This run uses the IHP SG13G2 PDK with a modified .lib file. The gates' delay, capacitance and power values were changed, so the results differ from those of the original IHP SG13G2. The other PDK files (.lef, .gds, wire RC) are unchanged.

<file path="src/rtl/operand_fetch.sv">
// Operand fetch stage: 8x16 register file with a two-cycle A/B read sequence
// and a valid/ready handshake toward the ALU A side and the shifter.
module operand_fetch #(
    parameter int unsigned DATA_W = 16,
    parameter int unsigned NREGS  = 8,
    parameter int unsigned AW     = 3
) (
    input  logic              clk_i,
    input  logic              reset_i,
    input  logic              start_i,
    input  logic [AW-1:0]     rn_a_i,
    input  logic [AW-1:0]     rn_b_i,
    input  logic [1:0]        shift_i,
    input  logic              out_ready_i,
    input  logic              write_i,
    input  logic [AW-1:0]     writenum_i,
    input  logic [DATA_W-1:0] data_i,
    output logic              busy_o,
    output logic              valid_o,
    output logic [DATA_W-1:0] a_out_o,
    output logic [DATA_W-1:0] b_out_o,
    output logic [1:0]        shift_out_o
);

    localparam int unsigned SHIFT_W = 2;

    typedef enum logic [1:0] {
        S_IDLE,
        S_READ_A,
        S_READ_B,
        S_VALID
    } state_e;

    state_e               state_q, state_d;
    logic [AW-1:0]        rn_a_q, rn_a_d;
    logic [AW-1:0]        rn_b_q, rn_b_d;
    logic [SHIFT_W-1:0]   shift_q, shift_d;
    logic [DATA_W-1:0]    a_q, a_d;
    logic [DATA_W-1:0]    b_q, b_d;
    logic [SHIFT_W-1:0]   shout_q, shout_d;
    logic [DATA_W-1:0]    rf_q [NREGS];
    logic [DATA_W-1:0]    rd_a, rd_b;

    // Read ports forward same-cycle write data so a concurrent write is never missed
    always_comb begin
        rd_a = rf_q[rn_a_q];
        rd_b = rf_q[rn_b_q];
        if (write_i && (writenum_i == rn_a_q)) rd_a = data_i;
        if (write_i && (writenum_i == rn_b_q)) rd_b = data_i;
    end

    always_ff @(posedge clk_i or posedge reset_i) begin
        if (reset_i) begin
            for (int unsigned i = 0; i < NREGS; i++) rf_q[i] <= '0;
        end else if (write_i) begin
            rf_q[writenum_i] <= data_i;
        end
    end

    always_ff @(posedge clk_i or posedge reset_i) begin
        if (reset_i) begin
            state_q <= S_IDLE;
            rn_a_q  <= '0;
            rn_b_q  <= '0;
            shift_q <= '0;
            a_q     <= '0;
            b_q     <= '0;
            shout_q <= '0;
        end else begin
            state_q <= state_d;
            rn_a_q  <= rn_a_d;
            rn_b_q  <= rn_b_d;
            shift_q <= shift_d;
            a_q     <= a_d;
            b_q     <= b_d;
            shout_q <= shout_d;
        end
    end

    always_comb begin
        state_d = state_q;
        rn_a_d  = rn_a_q;
        rn_b_d  = rn_b_q;
        shift_d = shift_q;
        a_d     = a_q;
        b_d     = b_q;
        shout_d = shout_q;
        unique case (state_q)
            S_IDLE: begin
                if (start_i) begin
                    rn_a_d  = rn_a_i;
                    rn_b_d  = rn_b_i;
                    shift_d = shift_i;
                    state_d = S_READ_A;
                end
            end
            S_READ_A: begin
                a_d     = rd_a;
                state_d = S_READ_B;
            end
            S_READ_B: begin
                b_d     = rd_b;
                shout_d = shift_q;
                state_d = S_VALID;
            end
            S_VALID: begin
                // A new request is only taken together with the handshake
                if (out_ready_i) begin
                    if (start_i) begin
                        rn_a_d  = rn_a_i;
                        rn_b_d  = rn_b_i;
                        shift_d = shift_i;
                        state_d = S_READ_A;
                    end else begin
                        state_d = S_IDLE;
                    end
                end
            end
            default: state_d = S_IDLE;
        endcase
    end

    assign busy_o      = (state_q != S_IDLE);
    assign valid_o     = (state_q == S_VALID);
    assign a_out_o     = a_q;
    assign b_out_o     = b_q;
    assign shift_out_o = shout_q;

endmodule

</file>
<file path="config.mk">
export PLATFORM = ihp-sg13g2
export DESIGN_NAME = operand_fetch
export DESIGN_NICKNAME = d
export VERILOG_FILES = /design/src/rtl/operand_fetch.sv
export SDC_FILE = /design/constraint.sdc
export NUM_CORES = 1
export LEC_CHECK = 0
export ABC_AREA = 1
export BUFFER_PORTS_ARGS = -buffer_cell sg13g2_buf_2
export CAP_MARGIN = 20
export CORE_MARGIN = 20
export CORE_UTILIZATION = 35
export DETAILED_ROUTE_END_ITERATION = 12
export LIB_FILES = /design/modified/sg13g2_stdcell_typ_1p20V_25C.lib
export REMOVE_ABC_BUFFERS = 1
export SLEW_MARGIN = 0
export SYNTH_ARGS = -nofsm -noshare
export SYNTH_HDL_FRONTEND = slang
export SYNTH_SLANG_ARGS = --single-unit
export TNS_END_PERCENT = 5
</file>
<file path="constraint.sdc">
create_clock -name clk_i -period 5.6 [get_ports clk_i]
set_input_delay 0.28 -clock clk_i [delete_from_list [all_inputs] [get_ports clk_i]]
set_output_delay 0.28 -clock clk_i [all_outputs]
set_load 0.01 [all_outputs]
</file>
<file path="ihp-sg13g2_excerpts/config.mk">
# Excerpt of ihp-sg13g2/config.mk
# A value set with ?= is a default, which the design's own settings replace.
export DONT_USE_CELLS += \
sg13g2_lgcp_1 \
sg13g2_sighold \
sg13g2_slgcp_1 \
sg13g2_dfrbp_2
export IO_PLACER_V ?= Metal2
export IO_PLACER_H ?= Metal3
export CORE_MARGIN ?= 17.5
export PLACE_DENSITY ?= 0.65
export MIN_ROUTING_LAYER    ?= Metal2
export MAX_ROUTING_LAYER    ?= Metal5
</file>
<file path="ihp-sg13g2_excerpts/tech.lef">
# Excerpt of ihp-sg13g2/lef/sg13g2_tech.lef
LAYER Metal1
  TYPE ROUTING ;
  DIRECTION HORIZONTAL ;
  PITCH 0.42 ;
  WIDTH 0.16 ;
END Metal1
LAYER Metal2
  TYPE ROUTING ;
  DIRECTION VERTICAL ;
  PITCH 0.48 ;
  WIDTH 0.20 ;
END Metal2
LAYER Metal3
  TYPE ROUTING ;
  DIRECTION HORIZONTAL ;
  PITCH 0.42 ;
  WIDTH 0.20 ;
END Metal3
LAYER Metal4
  TYPE ROUTING ;
  DIRECTION VERTICAL ;
  PITCH 0.48 ;
  WIDTH 0.20 ;
END Metal4
LAYER Metal5
  TYPE ROUTING ;
  DIRECTION HORIZONTAL ;
  PITCH 0.42 ;
  WIDTH 0.20 ;
END Metal5
# Excerpt of ihp-sg13g2/lef/sg13g2_stdcell.lef
SITE CoreSite
  CLASS CORE ;
  SIZE 0.48 BY 3.78 ;
END CoreSite
</file>
<file path="ihp-sg13g2_excerpts/setRC.tcl">
# Excerpt of ihp-sg13g2/setRC.tcl
# kohm/um and pF/um, for estimates until the routed wires are extracted.
set_layer_rc -layer Metal2 -resistance 2.53519E-03 -capacitance 1.69121E-04
set_layer_rc -layer Metal3 -resistance 1.54329E-03 -capacitance 1.82832E-04
set_layer_rc -layer Metal4 -resistance 6.31424E-04 -capacitance 1.66454E-04
set_layer_rc -layer Metal5 -resistance 6.84051E-04 -capacitance 8.57431E-05
set_wire_rc -signal -resistance 2.07259E-03 -capacitance 1.73072E-04
set_wire_rc -clock -resistance 2.48603E-03 -capacitance 1.44812E-04
</file>
<file path="ihp-sg13g2_excerpts/modified/cells.lib">
/* modified .lib (not the original values) */
/* Excerpt of the modified library that the flow read. Cells: for some kinds of gate, the type with
   the most total area after synthesis (run 1). It also covers part of the worst setup path after
   synthesis (run 1). Some of that path's arcs have their delay table, with only the index points
   near the path's slews and loads. Of an arc's conditions, only those that set its delay on the
   path are kept. Further tables are examples, with their first few index points only. Everything
   else is left out. */
/* /design/modified/sg13g2_stdcell_typ_1p20V_25C.lib (modified) */
library (sg13g2_stdcell_typ_1p20V_25C) {
  delay_model : table_lookup;
  capacitive_load_unit (1,pf);
  leakage_power_unit : "1pW";
  time_unit : "1ns";
  voltage_unit : "1V";
  input_threshold_pct_fall : 50;
  input_threshold_pct_rise : 50;
  nom_voltage : 1.2;
  output_threshold_pct_fall : 50;
  output_threshold_pct_rise : 50;
  slew_lower_threshold_pct_fall : 20;
  slew_lower_threshold_pct_rise : 20;
  slew_upper_threshold_pct_fall : 80;
  slew_upper_threshold_pct_rise : 80;
  power_lut_template (POWER_7x7ds1) {
    variable_1 : input_transition_time;
    variable_2 : total_output_net_capacitance;
  }
  lu_table_template (TIMING_DELAY_7x7ds1) {
    variable_1 : input_net_transition;
    variable_2 : total_output_net_capacitance;
  }
  power_lut_template (passive_POWER_7x1ds1) {
    variable_1 : input_transition_time;
  }
  cell (sg13g2_a21oi_1) {
    area : 9.072;
    cell_leakage_power : 41.2117;
    pin (Y) {
      direction : "output";
      function : "!((A1*A2)+B1)";
      timing () {
        related_pin : "A1";
        timing_sense : negative_unate;
        timing_type : combinational;
        cell_rise (TIMING_DELAY_7x7ds1) {
          index_1 ("0.0186, 0.0966, 0.174");
          index_2 ("0.001, 0.0234, 0.039");
          values ( \
            "0.0534776, 0.203721, 0.306359", \
            "0.0828185, 0.240725, 0.343846", \
            "0.0988797, 0.271835, 0.376268" \
          );
        }
      }
      internal_power () {
        related_pin : "B1";
        rise_power (POWER_7x7ds1) {
          index_1 ("0.0186, 0.0966, 0.174");
          index_2 ("0.001, 0.0234");
          values ( \
            "0.00288826, 0.00346453", \
            "0.00281171, 0.00314401", \
            "0.00301004, 0.00304542" \
          );
        }
      }
    }
    pin (A1) {
      direction : "input";
      capacitance : 0.00388796;
      rise_capacitance : 0.00385184;
      fall_capacitance : 0.00392408;
    }
    pin (A2) {
      direction : "input";
      capacitance : 0.00393384;
      rise_capacitance : 0.00399361;
      fall_capacitance : 0.00387408;
    }
    pin (B1) {
      direction : "input";
      capacitance : 0.00371299;
      rise_capacitance : 0.00380395;
      fall_capacitance : 0.00362205;
    }
  }
  cell (sg13g2_buf_8) {
    area : 23.5872;
    cell_leakage_power : 256.295;
    pin (X) {
      direction : "output";
      function : "A";
      timing () {
        related_pin : "A";
        timing_sense : positive_unate;
        timing_type : combinational;
        cell_rise (TIMING_DELAY_7x7ds1) {
          index_1 ("0.0186, 0.0966, 0.174");
          index_2 ("0.001, 0.1872");
          values ( \
            "0.0480485, 0.110691", \
            "0.0805635, 0.144218", \
            "0.101717, 0.16706" \
          );
        }
      }
    }
    pin (A) {
      direction : "input";
      capacitance : 0.0107929;
      rise_capacitance : 0.0109732;
      fall_capacitance : 0.0106126;
    }
  }
  cell (sg13g2_dfrbpq_1) {
    area : 48.9888;
    cell_leakage_power : 316.52;
    pin (Q) {
      direction : "output";
      function : "IQ";
      timing () {
        related_pin : "CLK";
        timing_sense : non_unate;
        timing_type : rising_edge;
        cell_rise (TIMING_DELAY_7x7ds1) {
          index_1 ("0.0186, 0.0966");
          index_2 ("0.001, 0.0234, 0.039");
          values ( \
            "0.162564, 0.230418, 0.275467", \
            "0.201638, 0.27009, 0.315259" \
          );
        }
      }
    }
    pin (CLK) {
      direction : "input";
      capacitance : 0.00368367;
      rise_capacitance : 0.00394924;
      fall_capacitance : 0.00337385;
      internal_power () {
        rise_power (passive_POWER_7x1ds1) {
          index_1 ("0.0186, 0.0966");
          values ( \
            "0.0183377, 0.0176964" \
          );
        }
      }
    }
    pin (D) {
      direction : "input";
      capacitance : 0.00188809;
      rise_capacitance : 0.00187467;
      fall_capacitance : 0.00190153;
    }
    pin (RESET_B) {
      direction : "input";
      capacitance : 0.00676526;
      rise_capacitance : 0.00677846;
      fall_capacitance : 0.00675425;
    }
    ff (IQ,IQN) {
      clear : "RESET_B'";
      clocked_on : "CLK";
      next_state : "D";
    }
  }
  cell (sg13g2_inv_1) {
    area : 5.4432;
    cell_leakage_power : 30.2415;
    pin (Y) {
      direction : "output";
      function : "!(A)";
    }
    pin (A) {
      direction : "input";
      capacitance : 0.00295347;
      rise_capacitance : 0.00300678;
      fall_capacitance : 0.00290018;
    }
  }
  cell (sg13g2_inv_2) {
    area : 7.2576;
    pin (Y) {
      direction : "output";
      function : "!(A)";
      timing () {
        related_pin : "A";
        timing_sense : negative_unate;
        timing_type : combinational;
        cell_fall (TIMING_DELAY_7x7ds1) {
          index_1 ("0.0186, 0.0966");
          index_2 ("0.001, 0.0468");
          values ( \
            "0.0202443, 0.0838503", \
            "0.0400352, 0.137181" \
          );
        }
      }
    }
    pin (A) {
      direction : "input";
      capacitance : 0.00584513;
      rise_capacitance : 0.00594969;
      fall_capacitance : 0.00574055;
    }
  }
  cell (sg13g2_mux2_1) {
    area : 18.144;
    cell_leakage_power : 137.95;
    pin (X) {
      direction : "output";
      function : "(!S*A0)+(S*A1)";
      timing () {
        related_pin : "A0";
        timing_sense : positive_unate;
        timing_type : combinational;
        cell_rise (TIMING_DELAY_7x7ds1) {
          index_1 ("0.0186, 0.0966, 0.174");
          index_2 ("0.001, 0.0234, 0.039");
          values ( \
            "0.0839835, 0.159055, 0.206242", \
            "0.121735, 0.19716, 0.24445", \
            "0.147425, 0.2238, 0.271242" \
          );
        }
      }
    }
    pin (A0) {
      direction : "input";
      capacitance : 0.00261372;
      rise_capacitance : 0.00265363;
      fall_capacitance : 0.0025738;
    }
    pin (A1) {
      direction : "input";
      capacitance : 0.00271153;
      rise_capacitance : 0.00275129;
      fall_capacitance : 0.00267178;
    }
    pin (S) {
      direction : "input";
      capacitance : 0.00474729;
      rise_capacitance : 0.00479079;
      fall_capacitance : 0.00470379;
    }
  }
  cell (sg13g2_nand2_1) {
    area : 7.2576;
    cell_leakage_power : 30.8733;
    pin (Y) {
      direction : "output";
      function : "!(A*B)";
    }
    pin (A) {
      direction : "input";
      capacitance : 0.00268391;
      rise_capacitance : 0.00272271;
      fall_capacitance : 0.00264512;
    }
    pin (B) {
      direction : "input";
      capacitance : 0.00276965;
      rise_capacitance : 0.00287931;
      fall_capacitance : 0.00265999;
    }
  }
  cell (sg13g2_nand2_2) {
    area : 10.8864;
    pin (Y) {
      direction : "output";
      function : "!(A*B)";
      timing () {
        related_pin : "A";
        timing_sense : negative_unate;
        timing_type : combinational;
        cell_fall (TIMING_DELAY_7x7ds1) {
          index_1 ("0.0186, 0.0966");
          index_2 ("0.001, 0.0468");
          values ( \
            "0.0305349, 0.141336", \
            "0.0535306, 0.186874" \
          );
        }
      }
    }
    pin (A) {
      direction : "input";
      capacitance : 0.00520021;
      rise_capacitance : 0.00528632;
      fall_capacitance : 0.0051141;
    }
    pin (B) {
      direction : "input";
      capacitance : 0.00531321;
      rise_capacitance : 0.00553565;
      fall_capacitance : 0.00509077;
    }
  }
  cell (sg13g2_nor2_1) {
    area : 7.2576;
    cell_leakage_power : 48.9249;
    pin (Y) {
      direction : "output";
      function : "!(A+B)";
      internal_power () {
        related_pin : "B";
        rise_power (POWER_7x7ds1) {
          index_1 ("0.0186, 0.0966, 0.174");
          index_2 ("0.001, 0.0234");
          values ( \
            "0.00307025, 0.00364451", \
            "0.0029556, 0.00329636", \
            "0.00316739, 0.00326596" \
          );
        }
      }
    }
    pin (A) {
      direction : "input";
      capacitance : 0.00279743;
      rise_capacitance : 0.00277121;
      fall_capacitance : 0.00282365;
    }
    pin (B) {
      direction : "input";
      capacitance : 0.00268554;
      rise_capacitance : 0.00275335;
      fall_capacitance : 0.00261771;
    }
  }
  cell (sg13g2_nor2_2) {
    area : 10.8864;
    pin (Y) {
      direction : "output";
      function : "!(A+B)";
      timing () {
        related_pin : "B";
        timing_sense : negative_unate;
        timing_type : combinational;
        cell_rise (TIMING_DELAY_7x7ds1) {
          index_1 ("0.0186, 0.0966");
          index_2 ("0.001, 0.0234");
          values ( \
            "0.0245381, 0.0784606", \
            "0.0407521, 0.105261" \
          );
        }
      }
    }
    pin (A) {
      direction : "input";
      capacitance : 0.00533905;
      rise_capacitance : 0.00529699;
      fall_capacitance : 0.00538112;
    }
    pin (B) {
      direction : "input";
      capacitance : 0.00515597;
      rise_capacitance : 0.00529103;
      fall_capacitance : 0.00502091;
    }
  }
  cell (sg13g2_o21ai_1) {
    area : 9.072;
    cell_leakage_power : 43.0576;
    pin (Y) {
      direction : "output";
      function : "!((A1+A2)*B1)";
      timing () {
        related_pin : "A1";
        timing_sense : negative_unate;
        timing_type : combinational;
        cell_rise (TIMING_DELAY_7x7ds1) {
          index_1 ("0.0186, 0.0966, 0.174");
          index_2 ("0.001, 0.0234");
          values ( \
            "0.0755309, 0.252699", \
            "0.107744, 0.289316", \
            "0.128689, 0.320654" \
          );
        }
      }
    }
    pin (A1) {
      direction : "input";
      capacitance : 0.00445045;
      rise_capacitance : 0.00457272;
      fall_capacitance : 0.00432817;
    }
    pin (A2) {
      direction : "input";
      capacitance : 0.00440959;
      rise_capacitance : 0.00465635;
      fall_capacitance : 0.00416283;
    }
    pin (B1) {
      direction : "input";
      capacitance : 0.00423671;
      rise_capacitance : 0.0043555;
      fall_capacitance : 0.00411792;
    }
  }
  cell (sg13g2_xnor2_1) {
    area : 14.5152;
    cell_leakage_power : 111.017;
    pin (Y) {
      direction : "output";
      function : "!(A^B)";
      timing () {
        related_pin : "A";
        timing_sense : positive_unate;
        timing_type : combinational;
        when : "B";
        cell_rise (TIMING_DELAY_7x7ds1) {
          index_1 ("0.0186, 0.0966, 0.174");
          index_2 ("0.001, 0.0234, 0.039");
          values ( \
            "0.0590691, 0.114131, 0.149171", \
            "0.0841671, 0.140027, 0.175239", \
            "0.101335, 0.158095, 0.193443" \
          );
        }
      }
    }
    pin (A) {
      direction : "input";
      capacitance : 0.00674615;
      rise_capacitance : 0.00678598;
      fall_capacitance : 0.00670632;
    }
    pin (B) {
      direction : "input";
      capacitance : 0.00610597;
      rise_capacitance : 0.00613153;
      fall_capacitance : 0.00608041;
    }
  }
}
</file>
The following results are with the modified .lib, not the original.
# Cells and area after synthesis (run 1), for the excerpt's cell types
# synth_cells_by_type
cell_type,count,total_area_um2
dfrbpq_1,172,8426.1
nor2_1,527,3824.8
a21oi_1,131,1188.4
buf_8,27,636.9
inv_1,49,266.7
nand2_1,12,87.1
nand2_2,7,76.2
xnor2_1,5,72.6
o21ai_1,7,63.5
inv_2,6,43.5
nor2_2,4,43.5
mux2_1,1,18.1
other types (11),374,3512.7
total,1322,18260.1

# Worst setup path after synthesis (run 1), arc by arc
# No wires, ideal clock.
# synth_path_start
path_kind,input to register
port_arrival_ns,0.2800
# synth_arcs
cell_type,arc,edges,input_transition_ns,load_pF,arc_delay_ns,t_out_ns
buf_8,A -> X,rise -> rise,0.0000,0.0312,0.0504,0.3304
xnor2_1,A -> Y,rise -> rise,0.0242,0.0053,0.0714,0.4018
nand2_2,A -> Y,rise -> fall,0.0700,0.0045,0.0552,0.4570
buf_4,A -> X,fall -> fall,0.0392,0.0266,0.0775,0.5346
buf_4,A -> X,fall -> fall,0.0306,0.0279,0.0747,0.6093
nor3_1,B -> Y,fall -> rise,0.0312,0.0028,0.0719,0.6812
nor2_1,B -> Y,rise -> fall,0.0601,0.0024,0.0295,0.7107
nor2b_2,B_N -> Y,fall -> fall,0.0186,0.0050,0.0595,0.7702
nor2_2,B -> Y,fall -> rise,0.0204,0.0060,0.0369,0.8070
inv_2,A -> Y,rise -> fall,0.0343,0.0019,0.0256,0.8327
# synth_path_end
arrival_ns,0.8327
required_time_ns,5.4797
path_slack_ns,4.6470

The following results are with the modified .lib, not the original.
==> impl_summary.md, run 1 <==
Detailed routing
The DRC marker count from the first detailed-route iteration is around 450. The remaining design rule violation count is 0. After detailed routing, the average wire length per cell comes to roughly 28 um. For this run, the detailed router's first-pass iteration total came to 5. The via count of the routed design is about 9400.

The detail route stage leaves a number of antenna-violating nets equal to 0. The sum of routed wire length over all layers is 42.78 mm. The vias per cell is ~6.2.

Run
Across the run, the number of max-cap violations was 0.

Final layout
The share of layout cells above drive strength 1 is 10.33%. The final cell utilization of the core is between 30% and 40%. For this run, the number of standard cells in the final layout without fillers is 1510.

In the final design database the tool counted about 1500 nets. The filler cells instantiated in the layout total approximately 3300. From synthesis to final layout, the design area changed by 11.08%.

The count of antenna diodes in the layout is 0.

Place
The cell total after placement is 1449. The detailed placement HPWL is around 32 mm. Port buffering added 67 buffers.

The placer congestion estimate is a little under 0.5.

CTS
The buffer levels on the longest clock path is 3. The number of gates resized after CTS was 0. Buffers inserted to repair hold after CTS numbered 0. The number of buffers inserted to repair setup after CTS is 0. The total clock sinks is around 170. The number of clock buffers inserted by TritonCTS is 49. The clock tree synthesis step divided the H-tree into 5 levels. Clock tree synthesis selected as its root buffer the cell sg13g2_buf_8. TritonCTS built the clock tree.

For the worst-skew pair, the clock arrives at the later sink with an insertion delay of roughly 0.36 ns. Clock-pin slew was measured on the worst setup and hold paths at 0.02 ns.

Synthesis
The synthesized design devotes to its leading area cell type between 40% and 50% of total area. After synthesis, the mean cell area works out to 13.81 um2. In the post-synthesis netlist, the biggest area contributors are sg13g2_dfrbpq_1, sg13g2_nor2_1, sg13g2_nor3_1. For this run, the register share of the synthesized area comes to a little under half. The synthesized design contains approximately 170 register bits. The cell taking the most area after synthesis is sg13g2_dfrbpq_1. The cell area that synthesis handed to floorplanning was 0.01826 mm2. In this run, distinct cell masters in the synthesized netlist total 23.

The number of standard cells after synthesis is between 1000 and 1500. The number of synthesis warnings is 1.

Setup path
The critical path goes through buf_2 > inv_1 > buf_1 > buf_1 > buf_1 > buf_1 > buf_1 > buf_1. The most prevalent standard cell on the critical path is sg13g2_buf_1. The kind of end point of the critical path is an async pin. For the worst setup path, the data required time is between 5 and 6 ns. The signal arrival time at the worst endpoint is between 1.5 and 2 ns. On the worst path, the slowest cell contributes a delay of approximately 0.25 ns. On the critical path, the stage with the largest delay is an instance of sg13g2_buf_1. The kind of cell with the highest combined delay on the critical path is buffers and inverters. The critical path contains buffers and inverters numbering 8 combined. The startpoint kind of the worst setup timing path is an input pin. The largest fanout on the critical path is 8. The worst setup path is of the in2async kind.

Floorplanning
The core area is 0.05085 mm2. Measured along the y axis, the die boundary spans around 270 um. The cell row count is ~60. between 60 and 70 I/O pins were placed. The die is roughly 270 um wide. Once the floorplan was initialized, standard cells occupied 35.91% of the core. For this floorplan the total number of well-tap instances is 0. The floorplan step defined a die boundary enclosing between 0.07 and 0.08 mm2.

Run status
The checks that failed: fanout limit. The run finished, with violations left.

Timing
Across the routed clock network, the largest skew measured is 0.02794 ns. The max-fanout violation count came to 1. The worst path uses 29.41% of the clock period. The worst pin sits at a relative slew slack of between 80% and 90%.

The minimum clock period is 1.647 ns. Static timing analysis puts the maximum clock frequency at between 0.6 and 0.7 GHz. Setup total negative slack on the finished layout was measured at 0 ns. The number of failing hold endpoints at the final stage came to 0. Setup violations remaining at the end of the flow were counted as 0. The number of slew-limit violations in the final report is 0. Setup repair after global routing left no endpoint under its margin. The slew at the pin closest to its max-slew limit is about 0.34 ns.

Global routing
For this run, the total global-route usage over all layers was measured as under 10%. The first-pass GRT wire length is 65.29 mm. The number of global-route vias before repair came to between 9000 and 10000. The total overflow reported by the global router is 0. The number of antenna violations at the first check in global routing is 0. The pin count of the biggest net entering global routing is 17.

Power and ir drop
The clock share of power is between 20% and 30%. The proportion of power drawn by flip-flops and latches is between 40% and 50%. The power dissipated by switching net loads is 1713 uW. In this run the power density over the cells is around 360 mW/mm2. The leakage power of the design is 1.039 uW.

The share of power burned in combinational logic is a little over a quarter. The switching fraction of total power is between 20 and 25%. The internal power is roughly 5700 uW. IR analysis of the VDD net gives a maximum drop of about 3300 uV.

Min path
The path class of the tightest hold or removal check is in2reg.
per-layer routing:
layer	up-vias	wire length [um]	track usage, %	part of all wire [%]
Metal1	4741	-	-	-
Metal2	4337	21670	19.14	51
Metal3	285	19280	12.56	45
Metal4	6	1788	0.09537	4.2
Metal5	-	43	0	0.10
power groups by stage:
stage / Sequential (uW) / Combinational [uW] / Clock [uW]
2_1_floorplan: 3730 / 1220 / 0
3_3_place_gp: 3650 / 1940 / 0
3_5_place_dp: 3660 / 1970 / 0
4_1_cts: 3640 / 1980 / 1770
5_1_grt: 3670 / 2180 / 1830
6_report: 3640 / 1980 / 1760
layout by cell type, fill, tap and decap left out, drive strengths merged:
master,synthesis,final
a21oi,131,131
buf,100,288
dfrbpq,172,172
inv,60,60
mux2,1,1
nand2,19,19
nand2b,3,3
nor2,531,531
nor2b,72,72
nor3,219,219
o21ai,7,7
xnor2,5,5
xor2,2,2
layout make-up:
cell class | instances | area, um2 | area share, %
sequential | 172 | 8426 | 41.54
inverter | 60 | 379.2 | 1.870
timing repair buffer | 227 | 1769 | 8.722
multi-input combinational | 990 | 8096 | 39.91
clock buffer | 61 | 1613 | 7.952
path summary, 6_finish.rpt:
kind                                   from  depth (start not counted)  slack, ns           to
worst max-delay path                reset_i                          8       3.95  a_out_o[11]
worst min-delay path              rn_a_i[0]                          3       0.11    rn_a_q[0]
worst max register to register    rn_b_q[2]                         13       4.01   b_out_o[5]
worst min register to register  b_out_o[13]                          2       0.29  b_out_o[13]
max in group clk_i                rn_b_q[2]                         13       4.01   b_out_o[5]
min in group asynchronous           reset_i                          2       0.27   b_out_o[0]
flip-flops by register name (all words and copies together) (netlist names):
signal,flops
a_out_o,16
b_out_o,16
rf_q,128
rn_a_q,3
rn_b_q,3
shift_out_o,2
shift_q,2
state_q,2
cells by family after synthesis:
kind of cell,share of synthesized area [%]
xor+xnor,0.5564
simple gates,36.82
flops,46.14
compound gates,6.856
buf+inv,9.519
mux,0.09936
synth_stat cells:
cell	n
sg13g2_inv_4	3
sg13g2_o21ai_1	7
sg13g2_inv_2	6
sg13g2_xnor2_1	5
sg13g2_inv_1	49
sg13g2_buf_4	14
sg13g2_inv_8	2
sg13g2_nor2b_1	67
sg13g2_nor2_1	527
sg13g2_xor2_1	2
sg13g2_nor2b_2	5
sg13g2_nand2_2	7
sg13g2_buf_8	27
sg13g2_buf_1	9
sg13g2_nor3_2	1
sg13g2_nor3_1	218
sg13g2_buf_2	50
sg13g2_nor2_2	4
sg13g2_a21oi_1	131
sg13g2_nand2b_1	3
sg13g2_mux2_1	1
sg13g2_dfrbpq_1	172
sg13g2_nand2_1	12
through the flow:
step	power, uW	area, um2	setup WS [ns]	hold slack [ns]
after floorplan	4942	16900	0.5528	0.2854
after global placement	5594	18670	3.631	0.2831
after detailed placement	5625	18670	3.579	0.2827
after CTS	7391	20280	3.956	0.09477
after global routing	7684	20280	3.832	0.05145
final	7385	20280	3.953	0.1050
tightest hold or removal path, stage by stage:
cell	delay, ns
sg13g2_buf_2	0.05
sg13g2_nand2_1	0.04
sg13g2_o21ai_1	0.05
Note: power is estimated with default switching activity, not from simulation.
==> run 2: changes to the inputs <==
==> constraint.sdc (replaced) <==
create_clock -name clk_i -period 1.35 [get_ports clk_i]
set_input_delay 0.0675 -clock clk_i [delete_from_list [all_inputs] [get_ports clk_i]]
set_output_delay 0.0675 -clock clk_i [all_outputs]
set_load 0.01 [all_outputs]
The following results are with the modified .lib, not the original.
==> impl_summary.md, run 2 (same netlist as run 1, synthesis figures left out) <==
Final layout
The share of layout cells above drive strength 1 is 12.24% (+1.9 points). The number of flip-flops in the largest register is 128 (unchanged). The library cell used most frequently in the layout, excluding fill and tap cells, is sg13g2_nor2_1. The final layout net count is 1574 (+2.7%). The count of antenna diodes in the layout was 0 (unchanged). The total of fill cells in the finished design is 3253 (-0.031%). The final cell utilization of the core is 41.01% (+1.1 points). The cell area after layout came to 0.02085 mm2 (+2.8%). The area added between synthesis and finish is 14.21%. The top cell types in the final layout, fill and taps aside, are sg13g2_nor2_1, sg13g2_nor3_1, sg13g2_dfrbpq_1, sg13g2_buf_1, sg13g2_a21oi_1.

The register bank with the most flops is rf_q.

Detailed routing
The sum of routed wire length over all layers came to 45.43 mm (+6.2%). The total Metal4 wirelength after detailed routing is 2.223 mm (+24%). The remaining design rule violation count came to 0 (unchanged).

The wire length per cell after detailed routing is 29.27 um (+3.3%). The amount of wire on Metal3 after detailed routing is 20.90 mm (+8.4%). The wire length on Metal2 is 22.30 mm (+2.9%). The final antenna-violating net count is 0 (unchanged). The number of search-and-repair iterations in the first detailed-routing pass is 5 (unchanged).

The vias per cell is 6.269 (+1.0%). The via count of the routed design came to 9729 (+3.8%). The DRC marker count from the first detailed-route iteration was 550 (+21%).

Timing
The worst path setup slack after routing came to 0.1074 ns (-3.846 ns). The number of slew-limit violations in the final report was 0 (unchanged). The worst path in the final design needs a cycle of ~1.2 ns, including I/O delays and setup.

The largest clock skew in the final design came to 0.006177 ns (-0.02176 ns). The number of failing hold endpoints at the final stage came to 0 (unchanged). The worst hold slack was 0.02313 ns (-0.08189 ns).

The final period utilization is around 90%. Setup repair after global routing could not meet its margin everywhere. Static timing analysis puts the maximum clock frequency at 0.8048 GHz. The worst slew margin relative to its limit is 85.33% (-1.1 points).

The count of endpoints failing setup in the final report is 0 (unchanged). The max-fanout violation count was 1 (unchanged). The slew at the pin closest to its max-slew limit was 0.3679 ns (+0.02700 ns).

Min path
The class of the tightest hold or removal check is in2reg.

CTS
The clock-pin slew on the worst setup and hold paths is 0.03 ns (about the same). The number of clock buffers inserted by TritonCTS is 49 (unchanged). The number of levels the H-tree was split into is 5 (unchanged). The buffer levels on the longest clock path came to 3 (unchanged).

The later-pin clock latency in the skew report is 0.35 ns (about the same). The total clock sinks is 172 (unchanged). The clock tree from TritonCTS is done. The root buffer cell is sg13g2_buf_8.

Floorplanning
The vertical extent of the die was 268.4 um (unchanged). The core area came to 0.05085 mm2 (unchanged). The top-level I/O count is 68 (unchanged). The die footprint is 0.07204 mm2 (unchanged). The cell row count is 59 (unchanged).

The initial core utilization is 35.91% (unchanged). The horizontal die dimension came to 268.4 um (unchanged). The tap cell count is 0 (unchanged).

Global routing
The number of global-route vias before repair is 9575 (+3.4%). The number of antenna violations at the first check in global routing came to 0 (unchanged). The first-pass GRT wire length is 68.94 mm (+5.6%). The total overflow reported by the global router was 0 (unchanged). The aggregate global-route resource usage is 8.260% (+0.48 points). The pin count of the biggest net entering global routing is 17 (unchanged).

Setup path
The signal arrival time at the worst endpoint is 1.47 ns (-0.34 ns). The kind of end point of the critical path is a flop. The cell at the slowest stage of the critical path is sg13g2_dfrbpq_1. The longest individual stage delay on the worst path came to 0.35 ns (+0.10 ns). The required time at the endpoint of the critical path is 1.58 ns (-4.18 ns). The critical path goes through xnor2_1 > nand2_1 > nor2_2 > buf_1 > nor3_1 > nor2b_1 > nor2_1 > inv_1.

The setup path with the least slack is of type reg2reg. STA classifies the critical path startpoint as a flop. The largest fanout on the critical path is 8 (unchanged).

Place
The worst slack at placement was 0.09333 ns (-3.486 ns). The instance area at placement is 0.01902 mm2 (+1.9%). The placer congestion estimate came to 0.4889 (+1.1%). The total of buffers placed on input and output ports came to 67 (unchanged).

The detailed placement HPWL is 34.17 mm (+6.3%).

Power and ir drop
The leakage power of the design came to 1.024 uW (-1.5%). The highest ir drop seen on vdd is 37280 uV (+1000%). The internal power is 23790 uW (+320%). The clock share of power is 23.6% (-0.3 points). The share of power burned in combinational logic is 27.9% (+1.1 points). The power dissipated by switching net loads is 7285 uW (+330%). The proportion of power drawn by flip-flops and latches came to 48.5% (-0.8 points).

The switching fraction of total power is 23.45% (+0.25 points). The areal power density over the cells is 1490 mW/mm2 (+310%).

Run
The number of max-cap violations is 0 (unchanged).

Run status
The checks that failed: fanout limit. The run finished, with violations left.
## run 2: cell types whose count changed in the layout (fill, tap and decap cells not counted)
cell | previous run | this run
sg13g2_inv_2 | 6 | 5
sg13g2_buf_4 | 0 | 2
sg13g2_inv_4 | 3 | 4
sg13g2_buf_8 | 33 | 38
sg13g2_buf_1 | 160 | 155
sg13g2_dlygate4sd3_1 | 0 | 13
sg13g2_buf_2 | 79 | 106
## run 2: final cells by class
type | count | area (um2) | area share (%)
Sequential cell | 172 | 8426 | 40.40
Clock buffer | 61 | 1613 | 7.734
Multi-Input combinational cell | 990 | 8096 | 38.82
Timing Repair Buffer | 269 | 2337 | 11.21
Inverter | 60 | 382.8 | 1.836
## run 2: power groups by stage
stage | clock network, uW | logic (uW) | registers [uW]
after floorplan | 0 | 5040 | 15500
after global placement | 0 | 8370 | 15100
after detailed placement | 0 | 8470 | 15100
after CTS | 7370 | 8610 | 15100
after global routing | 7600 | 9480 | 15200
final | 7340 | 8670 | 15100
## run 2: critical path, delay by kind of cell, from the launching register on
| kind | cells | cell delay [ns] |
|---|---|---|
| AND/OR/NAND/NOR | 5 | 0.40 |
| flip-flops | 1 | 0.35 |
| buffers and inverters | 2 | 0.25 |
| XOR/XNOR | 1 | 0.12 |
## run 2: per-layer routing
metal   track usage, %  share of wire, %
Metal2           20.08                49
Metal3           13.50                46
Metal4          0.1550               4.9
Metal5               0             0.011
## run 2: timing repair
item / 4_1_cts / 5_1_grt
hold endpoints to repair: 13 / 0
gates resized for setup: 0 / 3
setup buffers: 0 / 0
endpoints found under the setup margin: 0 / 3
hold buffers: 13 / 0
## run 2: final timing paths
kind                             start           to  slack [ns]  cells after the start
setup / recovery             rn_a_q[0]   a_out_o[8]        0.11                      8
hold / removal               rn_b_i[2]    rn_b_q[2]        0.02                      3
setup reg to reg             rn_a_q[0]   a_out_o[8]        0.11                      8
hold reg to reg            b_out_o[14]  b_out_o[14]        0.29                      2
max in group asynchronous      reset_i     rf_q[98]        0.70                      7
min in group asynchronous      reset_i   b_out_o[0]        0.18                      3
## run 2: stage by stage
step	total power [uW]	std cells	TNS [ns]
after global placement	23480	1477	0
after detailed placement	23600	1478	0
after global routing	32260	1552	-0.003746
after floorplan	20500	1222	-613.34
after CTS	31040	1552	0
final	31070	1552	0
==> run 3: changes to the inputs <==
--- a/config.mk
+++ b/config.mk
@@ -9,9 +9,11 @@
 export BUFFER_PORTS_ARGS = -buffer_cell sg13g2_buf_2
 export CAP_MARGIN = 20
 export CORE_MARGIN = 20
-export CORE_UTILIZATION = 35
+export CORE_UTILIZATION = 56
+export CTS_BUF_LIST = sg13g2_buf_2 sg13g2_buf_4 sg13g2_buf_8
 export DETAILED_ROUTE_END_ITERATION = 12
 export LIB_FILES = /design/modified/sg13g2_stdcell_typ_1p20V_25C.lib
+export PLACE_DENSITY = 0.8
 export REMOVE_ABC_BUFFERS = 1
 export SLEW_MARGIN = 0
 export SYNTH_ARGS = -nofsm -noshare
The following results are with the modified .lib, not the original.
==> impl_summary.md, run 3 (same netlist as run 1, synthesis figures left out) <==
Power and ir drop
The leakage power of the design is 0.4311 uW (-58%). The total power after layout was 29430 uW (-5.3%). The power dissipated by switching net loads came to 6913 uW (-5.1%).

The areal power density over the cells is 1445 mW/mm2 (-3.0%). The clock share of power is 20.1% (-3.5 points). The highest ir drop seen on vdd came to 23000 uV (-38%). The proportion of power drawn by flip-flops and latches came to 51.3% (+2.8 points).

The switching fraction of total power was 23.49% (+0.046 points). The share of power burned in combinational logic is 28.7% (+0.8 points). The internal power was 22510 uW (-5.3%).

Floorplanning
The core area is 0.03198 mm2 (-37%). The top-level I/O count came to 68 (unchanged). The tap cell count is 0 (unchanged).

The die footprint came to 0.04865 mm2 (-32%). The horizontal die dimension was 220.6 um (-18%). The initial core utilization was 57.10% (+21 points). The vertical extent of the die is 220.6 um (-18%). The cell row count came to 47 (-20%).

Timing
The worst slew margin relative to its limit came to 89.04% (+3.7 points). The slew at the pin closest to its max-slew limit was 0.2749 ns (-0.09304 ns). The count of endpoints failing setup in the final report is 0 (unchanged). The number of failing hold endpoints at the final stage is 0 (unchanged). The number of slew-limit violations in the final report is 0 (unchanged). The largest clock skew in the final design came to 0.009078 ns (+0.002901 ns). The final period utilization is 90.54% (-1.5 points).

The max-fanout violation count is 1 (unchanged). The minimum clock period is 1.222 ns (-0.02026 ns). The worst hold slack is 0.02124 ns (-0.001886 ns).

The setup TNS is 0 ns (unchanged). Setup repair after global routing left no endpoint under its margin. The achievable clock frequency is 0.8181 GHz (+1.7%).

Global routing
The pin count of the biggest net entering global routing is 17 (unchanged). The global routing stage identified its most utilized layer as Metal2. The number of global-route vias before repair is 9487 (-0.92%). The Metal2 demand-to-capacity share in global routing is 28.62% (+8.5 points). The number of antenna violations at the first check in global routing is 0 (unchanged). The Metal4 track demand over resource is 0.6851% (+0.53 points).

The Metal3 global-route usage is 18.14% (+4.6 points). The first-pass GRT wire length was 65.13 mm (-5.5%). The aggregate global-route resource usage is 11.55% (+3.3 points).

The total overflow reported by the global router is 0 (unchanged).

Setup path
The worst setup path is launched from a flop. The kind of end point of the critical path is a flop. The worst setup slack for register-to-register paths is 0.13 ns (+0.02 ns). The largest fanout on the critical path is 8 (unchanged). The critical path class is reg2reg. The required time at the endpoint of the critical path is 1.51 ns (-0.07 ns). The signal arrival time at the worst endpoint came to 1.38 ns (-0.09 ns).

Run status
The flow ran to the end, but the final reports show violations. The final reports fail on fanout limit.

Final layout
The final layout net count was 1566 (-0.51%). The library cells used most frequently in the layout, excluding fill and tap cells, are sg13g2_nor2_1, sg13g2_nor3_1, sg13g2_dfrbpq_1, sg13g2_buf_1, sg13g2_a21oi_1. The most common library cell in the layout ignoring fill and taps is sg13g2_nor2_1. The number of flip-flops in the largest register is 128 (unchanged).

The combined area of the multi-input logic cells was 0.008096 mm2 (unchanged). The total of fill cells in the finished design is 1718 (-47%). The combined flip-flop and latch cell area was 0.008430 mm2 (about the same). The count of antenna diodes in the layout is 0 (unchanged). Relative to the synthesized area, the layout overhead comes to 11.57%. The share of layout cells above drive strength 1 is 12.24% (about the same). The register bank with the most flops is rf_q.

Place
The total of buffers placed on input and output ports is 67 (unchanged). The placer congestion estimate is 0.4850 (-0.80%). The detailed placement HPWL is 31.59 mm (-7.6%).

CTS
The total clock sinks came to 172 (unchanged). The number of clock buffers inserted by TritonCTS was 49 (unchanged). The root buffer cell is sg13g2_buf_8.

The clock tree from TritonCTS is done. The number of levels the H-tree was split into is 5 (unchanged). The clock-pin slew on the worst setup and hold paths is 0.03 ns (about the same).

The number of buffers inserted to repair setup after CTS is 0 (unchanged). The buffer levels on the longest clock path is 3 (unchanged). The later-pin clock latency in the skew report came to 0.28 ns (-0.07 ns).

Detailed routing
The via count of the routed design is 9759 (+0.31%). The DRC marker count from the first detailed-route iteration came to 723 (+31%). The remaining design rule violation count is 0 (unchanged). The final antenna-violating net count came to 0 (unchanged). The vias per cell is 6.321 (+0.83%). The number of search-and-repair iterations in the first detailed-routing pass is 5 (unchanged). The wire length per cell after detailed routing is 27.16 um (-7.2%).

The sum of routed wire length over all layers is 41.94 mm (-7.7%).

Run
The number of max-cap violations is 0 (unchanged).

Min path
The tightest min-delay check is of the in2reg type.
==> run 3: cell type report <==
cell class | count | share of cell area [%]
Sequential cell | 172 | 41.38
Inverter | 60 | 1.861
Timing Repair Buffer | 261 | 10.81
Clock buffer | 61 | 6.208
Multi-Input combinational cell | 990 | 39.74
==> run 3: what timing repair did <==
action | in CTS | in global routing
gates resized for setup | 0 | 2
hold buffers | 3 | 1
setup endpoints to repair | 0 | 5
endpoints found under the hold margin | 3 | 1
==> run 3: path summary, 6_finish.rpt <==
check,start,end,cells past startpoint
min in group asynchronous,reset_i,b_out_o[3],4
setup reg to reg,rn_b_q[2],b_out_o[9],11
setup / recovery,rn_b_q[2],b_out_o[9],11
hold reg to reg,a_out_o[14],a_out_o[14],2
hold / removal,start_i,state_q[0],3
max in group asynchronous,reset_i,a_out_o[11],5
==> run 3: routing by layer <==
metal / routed length (um) / part of all wire, %
Metal5: 64 / 0.15
Metal4: 2542 / 6.1
Metal3: 18530 / 44
Metal2: 20800 / 50
==> run 3: worst max-delay path: stages, from the launching register on <==
cell             delay, ns
sg13g2_dfrbpq_2       0.25
sg13g2_buf_1          0.15
sg13g2_buf_2          0.13
sg13g2_buf_1          0.14
sg13g2_nor2_1         0.06
sg13g2_nor3_1         0.10
sg13g2_nor2_1         0.04
sg13g2_nor2_1         0.05
sg13g2_nor3_1         0.04
sg13g2_nor2b_1        0.05
sg13g2_nor2b_1        0.04
sg13g2_inv_1          0.04
==> run 3: stage by stage <==
step	instance area, um2	utilization (%)	instances	setup WS [ns]
4_1_cts	20350	63.64	1543	0.07218
5_1_grt	20370	63.71	1544	0.05316
6_report	20370	63.71	1544	0.1277
2_1_floorplan	16900	-	1222	-3.485
3_3_place_gp	19040	59.53	1479	0.08176
3_5_place_dp	19040	59.53	1479	0.08616
==> run 3: power groups by stage <==
stage	Sequential [uW]	Combinational (uW)	Clock, uW
final	15100	8440	5900
after global routing	15200	9200	6130
after CTS	15100	8340	5900
after detailed placement	15100	8270	0
after global placement	15100	8070	0
after floorplan	15500	5040	0
